[src/rtl/mem_arbiter.sv]
// mem_arbiter: shares one single-port synchronous memory between the instruction and data ports.
// Latency: request sampled at E0, ack pulse set at E0+MEM_LATENCY+1; one access per MEM_LATENCY+3 cycles.
// Backpressure: requests are held by the requester until its ack; no arbitration while busy.
// Optional feature: define MEM_ARB_RR_EN for round-robin on ties (default: data port always wins).
module mem_arbiter #(
    parameter int ADDR_WIDTH  = 12,
    parameter int DATA_WIDTH  = 32,
    parameter int MEM_LATENCY = 1
) (
    input  logic                  clock,
    input  logic                  reset,
    input  logic                  im_req,
    input  logic [ADDR_WIDTH-1:0] im_addr,
    output logic [DATA_WIDTH-1:0] im_rdata,
    output logic                  im_ack,
    input  logic                  dm_req,
    input  logic                  dm_we,
    input  logic [ADDR_WIDTH-1:0] dm_addr,
    input  logic [DATA_WIDTH-1:0] dm_wdata,
    output logic [DATA_WIDTH-1:0] dm_rdata,
    output logic                  dm_ack,
    output logic                  mem_en,
    output logic                  mem_we,
    output logic [ADDR_WIDTH-1:0] mem_addr,
    output logic [DATA_WIDTH-1:0] mem_wdata,
    input  logic [DATA_WIDTH-1:0] mem_rdata,
    output logic [1:0]            grant,
    output logic                  busy
);

    typedef enum logic [1:0] {
        IDLE = 2'd0,
        WAIT = 2'd1,
        DONE = 2'd2
    } state_t;

    // Counter start value; legal latencies 1..15 fit in four bits.
    localparam logic [3:0] LAT_INIT = 4'(MEM_LATENCY);

    state_t     state;
    state_t     state_nxt;
    logic [3:0] cnt;
    logic       op_we;      // current access is a data write
    logic       any_req;
    logic       pick_dm;    // data port wins the arbitration this cycle

    assign any_req = im_req | dm_req;

`ifdef MEM_ARB_RR_EN
    logic last_dm;          // 1 = data port was granted last

    // On a tie the port not granted last wins; instruction-last at reset.
    always_comb begin
        pick_dm = dm_req & (~im_req | ~last_dm);
    end

    // Remember who won each arbitration.
    always_ff @(posedge clock or posedge reset) begin
        if (reset) begin
            last_dm <= 1'b0;
        end else if (state == IDLE && any_req) begin
            last_dm <= pick_dm;
        end
    end
`else
    // Fixed priority: data port over instruction port.
    always_comb begin
        pick_dm = dm_req;
    end
`endif

    // State register.
    always_ff @(posedge clock or posedge reset) begin
        if (reset) begin
            state <= IDLE;
        end else begin
            state <= state_nxt;
        end
    end

    // Next-state logic: IDLE arbitrates, WAIT counts down, DONE holds the ack for one cycle.
    always_comb begin
        state_nxt = state;
        case (state)
            IDLE:    if (any_req) state_nxt = WAIT;
            WAIT:    if (cnt == 4'd0) state_nxt = DONE;
            DONE:    state_nxt = IDLE;
            default: state_nxt = IDLE;
        endcase
    end

    // Registered memory bus, grant, ack and read-data capture.
    always_ff @(posedge clock or posedge reset) begin
        if (reset) begin
            cnt       <= 4'd0;
            op_we     <= 1'b0;
            mem_en    <= 1'b0;
            mem_we    <= 1'b0;
            mem_addr  <= '0;
            mem_wdata <= '0;
            im_rdata  <= '0;
            dm_rdata  <= '0;
            im_ack    <= 1'b0;
            dm_ack    <= 1'b0;
            grant     <= 2'b00;
            busy      <= 1'b0;
        end else begin
            case (state)
                IDLE: begin
                    if (any_req) begin
                        mem_en    <= 1'b1;
                        mem_we    <= pick_dm & dm_we;
                        op_we     <= pick_dm & dm_we;
                        mem_addr  <= pick_dm ? dm_addr : im_addr;
                        mem_wdata <= pick_dm ? dm_wdata : '0;
                        grant     <= pick_dm ? 2'b10 : 2'b01;
                        cnt       <= LAT_INIT;
                        busy      <= 1'b1;
                    end
                end
                WAIT: begin
                    // The strobe lasts only the first WAIT cycle.
                    mem_en <= 1'b0;
                    mem_we <= 1'b0;
                    if (cnt == 4'd0) begin
                        if (grant[1]) begin
                            dm_ack <= 1'b1;
                            if (!op_we) dm_rdata <= mem_rdata;
                        end else begin
                            im_ack   <= 1'b1;
                            im_rdata <= mem_rdata;
                        end
                    end else begin
                        cnt <= cnt - 4'd1;
                    end
                end
                DONE: begin
                    im_ack <= 1'b0;
                    dm_ack <= 1'b0;
                    grant  <= 2'b00;
                    busy   <= 1'b0;
                end
                default: begin
                    mem_en <= 1'b0;
                    mem_we <= 1'b0;
                end
            endcase
        end
    end

endmodule

[config.mk]
export PLATFORM = asap7
export DESIGN_NAME = mem_arbiter
export DESIGN_NICKNAME = d
export VERILOG_FILES = /design/src/rtl/mem_arbiter.sv
export SDC_FILE = /design/constraint.sdc
export NUM_CORES = 1
export LEC_CHECK = 0
export BUFFER_PORTS_ARGS = -buffer_cell BUFx4_ASAP7_75t_R
export CAP_MARGIN = 30
export CORE_MARGIN = 0.75
export CORE_UTILIZATION = 25
export CORNER = TC
export CTS_BUF_LIST = BUFx16f_ASAP7_75t_R
export DETAILED_ROUTE_END_ITERATION = 12
export PLACE_DENSITY = 0.55
export SLEW_MARGIN = 20
export SYNTH_ARGS = -nofsm -noshare
export SYNTH_HDL_FRONTEND = slang
export SYNTH_SLANG_ARGS = --single-unit
[constraint.sdc]
# times in ps, capacitances in fF
create_clock -name clock -period 650 [get_ports clock]
set_input_delay 97.5 -clock clock [delete_from_list [all_inputs] [get_ports clock]]
set_output_delay 97.5 -clock clock [all_outputs]
set_load 0.5 [all_outputs]
==> results of run 1 <==
## area by class of cell
| cell class | instances | share of cell area (%) |
|---|---|---|
| Clock inverter | 14 | 0.7377 |
| Tie cell | 122 | 4.655 |
| Tap cell | 130 | 3.307 |
| Sequential cell | 122 | 40.35 |
| Timing Repair Buffer | 215 | 19.60 |
| Multi-Input combinational cell | 235 | 21.32 |
| Clock buffer | 17 | 4.757 |
| Inverter | 137 | 5.279 |
## cell usage after synthesis (2+ instances only)
cell type                number
AND2x2_ASAP7_75t_R            4
AND3x1_ASAP7_75t_R            2
AO21x1_ASAP7_75t_R            6
AO22x1_ASAP7_75t_R           35
AO32x1_ASAP7_75t_R            2
AOI21x1_ASAP7_75t_R          14
BUFx2_ASAP7_75t_R            12
BUFx3_ASAP7_75t_R             6
BUFx6f_ASAP7_75t_R            8
DFFASRHQNx1_ASAP7_75t_R     122
INVx1_ASAP7_75t_R           135
INVx2_ASAP7_75t_R             2
NAND2x1_ASAP7_75t_R          48
OA211x2_ASAP7_75t_R          14
OA21x2_ASAP7_75t_R           66
OAI21x1_ASAP7_75t_R           5
OR2x2_ASAP7_75t_R            32
## registers in the layout, indices dropped and copies added, names as in the netlist
register and flops:
grant 2, dm_ack 1, mem_addr 12, state 2, mem_we 1, op_we 1
busy 1, mem_en 1, im_ack 1, im_rdata 32, cnt 4, dm_rdata 32
mem_wdata 32
## critical path, cell delays in order (launching register included)
cell and delay, ps:
DFFASRHQNx1_ASAP7_75t_R 97, INVx1_ASAP7_75t_R 34, OR5x1_ASAP7_75t_R 48, BUFx6f_ASAP7_75t_R 29, NAND2x1_ASAP7_75t_R 36, OA21x2_ASAP7_75t_R 27
## power breakdown
group	internal [W]	leakage, nW	switching (W)
clock network	0.000184	9.46	0.000106
registers	0.000380	21.8	0.0000574
logic	0.000347	50.9	0.000210
## metrics by stage
stage	worst slack, ps	instance area, µm²	instances	total power (W)	hold slack (ps)
after floorplan	225.0	84.61	642	0.0007824	54.97
after global placement	259.7	107.4	957	0.0009981	58.08
after detailed placement	260.4	108.0	959	0.001000	58.20
after CTS	299.7	114.3	990	0.001293	55.86
after global routing	279.8	114.6	992	0.001339	55.79
final	294.2	114.6	992	0.001284	57.11
## per-layer routing
| layer | GRT usage, % | wire length, µm | vias to the layer above |
|---|---|---|---|
| M1 | - | - | 2156 |
| M7 | 0 | 0 | - |
| M6 | 0 | 0 | 0 |
| M3 | 10.70 | 761 | 331 |
| M4 | 3.543 | 238 | 80 |
| M5 | 1.798 | 67 | 0 |
| M2 | 14.61 | 784 | 3020 |
## kinds of logic (layout without fill, tap and decap cells)
logic type	count (synthesis)	after routing	share of synthesized area, %
flip-flops	122	122	58.31
buffers and inverters	163	383	10.83
AND/OR/NAND/NOR	92	92	10.53
other	1	122	0.05515
AO/OA/AOI/OAI	143	143	20.28
## how the worst max path moves through the flow
stage / end / slack, ps
after floorplan: busy / 225
final: im_rdata[6] / 294
after global placement: cnt[0] / 260
after CTS: dm_rdata[19] / 300
after global routing: im_rdata[7] / 280
after detailed placement: cnt[0] / 260
==> summary.log, run 1 <==
qor: status.outcome complete, no violations
qor: yosys.synth_cell_types 25
qor: place.numPortBuffers 207
qor: timing.setup_viol 0
qor: worst_hold_path.min_to mem_addr[11]
qor: finish.layout-drive-gt1-share 42.34%
qor: timing.final.period_utilization 54.74%
qor: clock_network.clkSlewWorstSetupHoldPaths 12 ps
qor: power.ir_drop 2.869 mV
qor: clock_network.numClockSinks 122
qor: yosys.ys_seq_area_share 58.31%
qor: finish.fillCellCount 1498
qor: detailed_routing.route.final.wire_length 1851 µm
qor: clock_network.clk_latency 59 ps
qor: worst_setup_path.endpoint_kind flip-flop
qor: worst_setup_path.critical_path_required 686 ps
qor: place.routabilityCongestion 0.5394
qor: finish.syn_to_final_growth 44.52%
qor: global_route.grt_pass1_vias 5510
qor: floorplanning.dieWidth 19.31 µm
qor: detailed_routing.detailroute.via_count 5587
qor: detailed_routing.initialDrtViolationCount 126
qor: timing.setup_repair_after_global_routing_missed_its_margin false
qor: floorplanning.design.core.area 311.8 µm²
qor: clock_network.cts_max_path_buffers 2
qor: worst_hold_path.worst_hold_start mem_addr[11]
qor: worst_setup_path.worst_setup_path_startpoint state[1]
qor: finish.area.sequential 46.25 µm²
qor: yosys.synth-main-ff-cell DFFASRHQNx1_ASAP7_75t_R
qor: yosys.syn_area_per_cell 0.1522 µm²
qor: place.hpwlAfterDp 1326 µm
qor: floorplanning.placement_rows 65
qor: power.power.leakage 82.15 nW
qor: clock_network.ctsResizeCount 0
qor: finish.final_core_util 36.76%
qor: timing.totalNegativeSetupSlack 0 ps
qor: clock_network.post-cts-setup-buffers 0
qor: yosys.synth_async_sr_flop_share 100.0%
qor: global_route.grtUsageTotal 6.172%
qor: clock_network.clock_tree.htree_level_count 4
qor: worst_setup_path.setup.worst_path.class flip-flop to flip-flop
qor: detailed_routing.ant_nets 0
qor: floorplanning.die_height 19.31 µm
qor: worst_setup_path.setup.worst_path.start_class flip-flop
qor: global_route.largest_net_degree_at_the_start_of_global_routing 66
qor: worst_setup_path.timing.reg2reg.worst_path_depth 5
qor: clock_network.ctsHoldBuffers 0
qor: detailed_routing.drt_pass1_iterations 4
qor: finish.layout.cells.most_common_list BUFx4_ASAP7_75t_R, INVx1_ASAP7_75t_R, DFFASRHQNx1_ASAP7_75t_R, TIEHIx1_ASAP7_75t_R, OA21x2_ASAP7_75t_R
qor: detailed_routing.viasPerCell 5.632
qor: worst_setup_path.reg_to_reg_setup_timing_slack 294 ps
qor: timing.fmax 2810 MHz
qor: clock_network.clock_tree.root_cell BUFx16f_ASAP7_75t_R
qor: worst_setup_path.worstPathArrival 392 ps
qor: global_route.globalRoute.totalOverflow 0
qor: timing.skew 6.039 ps
qor: worst_hold_path.min-delay-path-class flip-flop to flip-flop
qor: timing.min_period 355.8 ps
qor: detailed_routing.drc 0
qor: job.cap_viol_max_count 0
qor: timing.max_slew.worst_pin.slew 208.9 ps
qor: detailed_routing.avgRoutedWirePerCell 1.866 µm
qor: worst_setup_path.critical_path.max_fanout 65
qor: yosys.synth.ff_latch_count 122
qor: timing.slew_headroom 34.70%
qor: floorplanning.die_area 372.9 µm²
qor: floorplanning.floorplan.initialDensity 25.44%
qor: yosys.postSynthCellCount 521
qor: yosys.synth_top_area_cell DFFASRHQNx1_ASAP7_75t_R
qor: yosys.yosys-top-cells-area DFFASRHQNx1_ASAP7_75t_R, OA21x2_ASAP7_75t_R, INVx1_ASAP7_75t_R, AO22x1_ASAP7_75t_R, NAND2x1_ASAP7_75t_R
qor: finish.antenna_cells_inserted 0
qor: worst_hold_path.hold_depth 1
qor: finish.most_frequent_standard_cell_in_the_layout_excluding_fill_and_tap_cells BUFx4_ASAP7_75t_R
qor: yosys.synth_largest_type_area_fraction 58.31%
qor: timing.final-max-slew-violation-count 0
qor: floorplanning.floorplan.io_pins 208
qor: power.p_per_area 11200 mW/mm²
qor: worst_setup_path.worstReg2RegStart state[1]
qor: finish.multiInputGateArea 24.44 µm²
qor: global_route.grt_first_pass_wirelength 2878 µm
qor: finish.layout.nets 943
qor: clock_network.cts_tree done
qor: yosys.yosysWarningCount 1
qor: worst_setup_path.r2r-end im_rdata[6]
qor: timing.finalHoldViolCount 0
qor: yosys.syn-cell-area 79.32 µm²
qor: clock_network.cts_inserted_buffers 17
Note: power is estimated with default switching activity, not from simulation.
==> inputs of run 2 (changes only) <==
--- a/config.mk
+++ b/config.mk
@@ -5,6 +5,7 @@
 export SDC_FILE = /design/constraint.sdc
 export NUM_CORES = 1
 export LEC_CHECK = 0
+export ABC_AREA = 1
 export BUFFER_PORTS_ARGS = -buffer_cell BUFx4_ASAP7_75t_R
 export CAP_MARGIN = 30
 export CORE_MARGIN = 0.75
@@ -12,7 +13,7 @@
 export CORNER = TC
 export CTS_BUF_LIST = BUFx16f_ASAP7_75t_R
 export DETAILED_ROUTE_END_ITERATION = 12
-export PLACE_DENSITY = 0.55
+export PLACE_DENSITY = 0.54
 export SLEW_MARGIN = 20
 export SYNTH_ARGS = -nofsm -noshare
 export SYNTH_HDL_FRONTEND = slang
==> constraint.sdc (replaced) <==
# times in ps, capacitances in fF
create_clock -name clock -period 350 [get_ports clock]
set_input_delay 52.5 -clock clock [delete_from_list [all_inputs] [get_ports clock]]
set_output_delay 52.5 -clock clock [all_outputs]
set_load 0.5 [all_outputs]
==> run 2 against run 1 <==
Compared with the run above:
- via count up 9.1%
- routed wire length up 11%
- critical path type unchanged
- sequential power up 86%
- sequential cell count unchanged
==> summary.log, run 2 <==
qor: status.outcome complete, no violations
qor: power.p_comb_share 44.1% [+0.7 points]
qor: floorplanning.dieWidth 20.20 µm [+4.6%]
qor: finish.most_frequent_standard_cell_in_the_layout_excluding_fill_and_tap_cells BUFx4_ASAP7_75t_R
qor: timing.setup_repair_after_global_routing_missed_its_margin false
qor: floorplanning.placement_rows 69 [+6.2%]
qor: clock_network.ctsResizeCount 0 [unchanged]
qor: power.totalPowerFinal 0.002477 W [+93%]
qor: power.power.share.sequential 32.9% [-1.2 points]
qor: clock_network.clock_tree.root_cell BUFx16f_ASAP7_75t_R
qor: detailed_routing.initialDrtViolationCount 84 [-33%]
qor: worst_setup_path.critical_path.max_fanout 99 [+52%]
qor: place.numPortBuffers 207 [unchanged]
qor: clock_network.cts_tree done
qor: yosys.syn_area_per_cell 0.1541 µm² [+1.2%]
qor: timing.skew 7.110 ps [+1.072 ps]
qor: detailed_routing.viasPerCell 5.833 [+3.6%]
qor: yosys.synth_async_sr_flop_share 100.0% [unchanged]
qor: job.cap_viol_max_count 0 [unchanged]
qor: yosys.yosys.cell_count.top_type INVx1_ASAP7_75t_R
qor: timing.final-max-slew-violation-count 0 [unchanged]
qor: finish.antenna_cells_inserted 0 [unchanged]
qor: place.hpwlAfterDp 1511 µm [+14%]
qor: yosys.syn-cell-area 87.39 µm² [+10%]
qor: timing.totalNegativeSetupSlack 0 ps [unchanged]
qor: worst_setup_path.setup.worst_path.class flip-flop to flip-flop
qor: clock_network.clk_latency 61 ps [+2 ps]
qor: finish.syn_to_final_growth 41.06%
qor: floorplanning.die_height 20.20 µm [+4.6%]
qor: clock_network.cts_inserted_buffers 17 [unchanged]
qor: timing.max_slew.worst_pin.slew 188.2 ps [-20.70 ps]
qor: detailed_routing.avgRoutedWirePerCell 1.959 µm [+5.0%]
qor: clock_network.post-cts-setup-buffers 0 [unchanged]
qor: yosys.postSynthCellCount 567 [+8.8%]
qor: finish.multiInputGateArea 32.78 µm² [+34%]
qor: finish.fillCellCount 1735 [+16%]
qor: global_route.largest_net_degree_at_the_start_of_global_routing 100 [+52%]
qor: power.switching_share 36.06% [+7.0 points]
qor: power.power.leakage 84.40 nW [+2.7%]
qor: clock_network.cts_max_path_buffers 2 [unchanged]
qor: detailed_routing.drc 0 [unchanged]
qor: place.dpl.cell_count 1013 [+5.6%]
qor: worst_setup_path.endpoint_kind flip-flop
qor: finish.layout.cells.most_common_list BUFx4_ASAP7_75t_R, INVx1_ASAP7_75t_R, DFFASRHQNx1_ASAP7_75t_R, TIEHIx1_ASAP7_75t_R, NAND3x1_ASAP7_75t_R
qor: worst_setup_path.setup.worst_path.start_class flip-flop
qor: place.routabilityCongestion 0.5420 [+0.48%]
qor: worst_setup_path.worst_setup_path_startpoint cnt[0]
qor: floorplanning.design.core.area 348.1 µm² [+12%]
qor: yosys.synth_cell_types 20 [-20%]
qor: global_route.globalRoute.totalOverflow 0 [unchanged]
qor: detailed_routing.route.final.wire_length 2047 µm [+11%]
qor: timing.finalHoldViolCount 0 [unchanged]
qor: yosys.synth.ff_latch_count 122 [unchanged]
qor: global_route.grt_pass1_vias 5881 [+6.7%]
qor: floorplanning.floorplan.initialDensity 25.11% [-0.33 points]
qor: clock_network.numClockSinks 122 [unchanged]
qor: power.cellInternalPower 0.001584 W [+74%]
qor: global_route.grtUsageTotal 6.327% [+0.16 points]
qor: detailed_routing.ant_nets 0 [unchanged]
qor: clock_network.clkSlewWorstSetupHoldPaths 13 ps [about the same]
qor: timing.final.period_utilization 90.53% [+36 points]
qor: worst_hold_path.worst_hold_start dm_wdata[23]
qor: finish.largest_registers dm_rdata: 32 flops, im_rdata: 32 flops, mem_wdata: 32 flops
qor: yosys.ys_seq_area_share 52.92% [-5.4 points]
qor: power.total_switching_power 0.0008930 W [+140%]
qor: clock_network.clock_tree.htree_level_count 4 [unchanged]
qor: yosys.synth-main-ff-cell DFFASRHQNx1_ASAP7_75t_R
qor: worst_setup_path.worstPathArrival 369 ps [-22 ps]
qor: finish.area.sequential 46.25 µm² [unchanged]
qor: detailed_routing.drt_pass1_iterations 4 [unchanged]
qor: detailed_routing.detailroute.via_count 6096 [+9.1%]
qor: yosys.yosysWarningCount 1 [unchanged]
qor: yosys.yosys-top-cells-area DFFASRHQNx1_ASAP7_75t_R, NAND3x1_ASAP7_75t_R, AO21x1_ASAP7_75t_R, INVx1_ASAP7_75t_R, AO22x1_ASAP7_75t_R
qor: global_route.grt_first_pass_wirelength 3239 µm [+13%]
qor: power.ir_drop 5.949 mV [+110%]
qor: finish.fin_cells 1045 [+5.3%]
qor: floorplanning.floorplan.io_pins 208 [unchanged]
qor: finish.layout.nets 987 [+4.7%]
qor: worst_setup_path.worstReg2RegStart cnt[0]
qor: yosys.synth_largest_type_area_fraction 52.92% [-5.4 points]
qor: worst_setup_path.critical_path_required 403 ps [-283 ps]
qor: power.fraction_of_power_consumed_by_the_clock_network 23.0% [+0.5 points]
qor: yosys.synth_common_cells INVx1_ASAP7_75t_R, DFFASRHQNx1_ASAP7_75t_R, NAND3x1_ASAP7_75t_R
qor: floorplanning.die_area 407.9 µm² [+9.4%]
qor: timing.setup_viol 0 [unchanged]
qor: timing.min_period 316.9 ps [-38.98 ps]
qor: worst_hold_path.min-delay-path-class input port to flip-flop
qor: yosys.synth_top_area_cell DFFASRHQNx1_ASAP7_75t_R
qor: clock_network.ctsHoldBuffers 0 [unchanged]
qor: timing.fmax 3156 MHz [+12%]
qor: finish.layout-drive-gt1-share 30.76% [-12 points]
qor: power.p_per_area 20090 mW/mm² [+79%]
qor: timing.slew_headroom 41.17% [+6.5 points]
run 2: power by group through the flow:
stage	Clock [W]	Combinational, W	Sequential, W
2_1_floorplan	0	0.000706	0.000798
5_1_grt	0.000596	0.00116	0.000827
6_report	0.000570	0.00109	0.000814
3_3_place_gp	0	0.00111	0.000820
4_1_cts	0.000579	0.00111	0.000816
3_5_place_dp	0	0.00111	0.000822
run 2: worst paths after layout:
path	cells after the start	to	slack, ps
worst min register to register	1	dm_rdata[25]	56
worst max register to register	5	dm_rdata[9]	33
min in group asynchronous	2	cnt[2]	22
max in group asynchronous	3	im_rdata[5]	218
worst min-delay path	2	mem_wdata[23]	20
worst max-delay path	5	dm_rdata[9]	33
run 2: stage by stage:
stage / cell area, µm² / hold slack, ps / worst slack [ps] / util [%]
2_1_floorplan: 92.70 / 54.88 / 97.00 / -
3_3_place_gp: 116.6 / 56.81 / 59.67 / 33.48
3_5_place_dp: 116.6 / 56.82 / 54.15 / 33.48
4_1_cts: 123.3 / 16.44 / 52.82 / 35.42
5_1_grt: 123.3 / 18.40 / 9.461 / 35.42
6_report: 123.3 / 19.90 / 33.14 / 35.42
run 2: layout make-up:
class | instances | share of cell area (%)
tap | 138 | 3.264
sequential | 122 | 37.52
clock buffer | 17 | 4.423
tie | 122 | 4.329
multi-input combinational | 285 | 26.59
timing repair buffer | 221 | 18.37
clock inverter | 15 | 1.029
inverter | 125 | 4.483
run 2: layer usage:
layer	vias to the layer above	GRT usage (%)	part of all wire, %	wire length, µm
M7	-	0	0	0
M6	0	0	0	0
M5	0	1.672	2.7	56
M4	83	3.898	13	259
M3	354	10.70	42	859
M2	3338	15.19	43	871
M1	2321	-	-	-
run 2: kinds of logic (layout without fill, tap and decap cells):
kind of cell	Yosys count	count (layout)	share of synthesized area, %
other cells	1	122	0.05005
simple gates	149	149	20.90
compound gates	136	136	16.60
buf+inv	159	378	9.526
flops	122	122	52.92
run 2: worst max-delay path, cell delays in order (launching register included):
cell and delay (ps):
DFFASRHQNx1_ASAP7_75t_R 89, NAND2x2_ASAP7_75t_R 37, NOR2x2_ASAP7_75t_R 19, BUFx10_ASAP7_75t_R 41, NAND3x1_ASAP7_75t_R 58, OAI21x1_ASAP7_75t_R 17
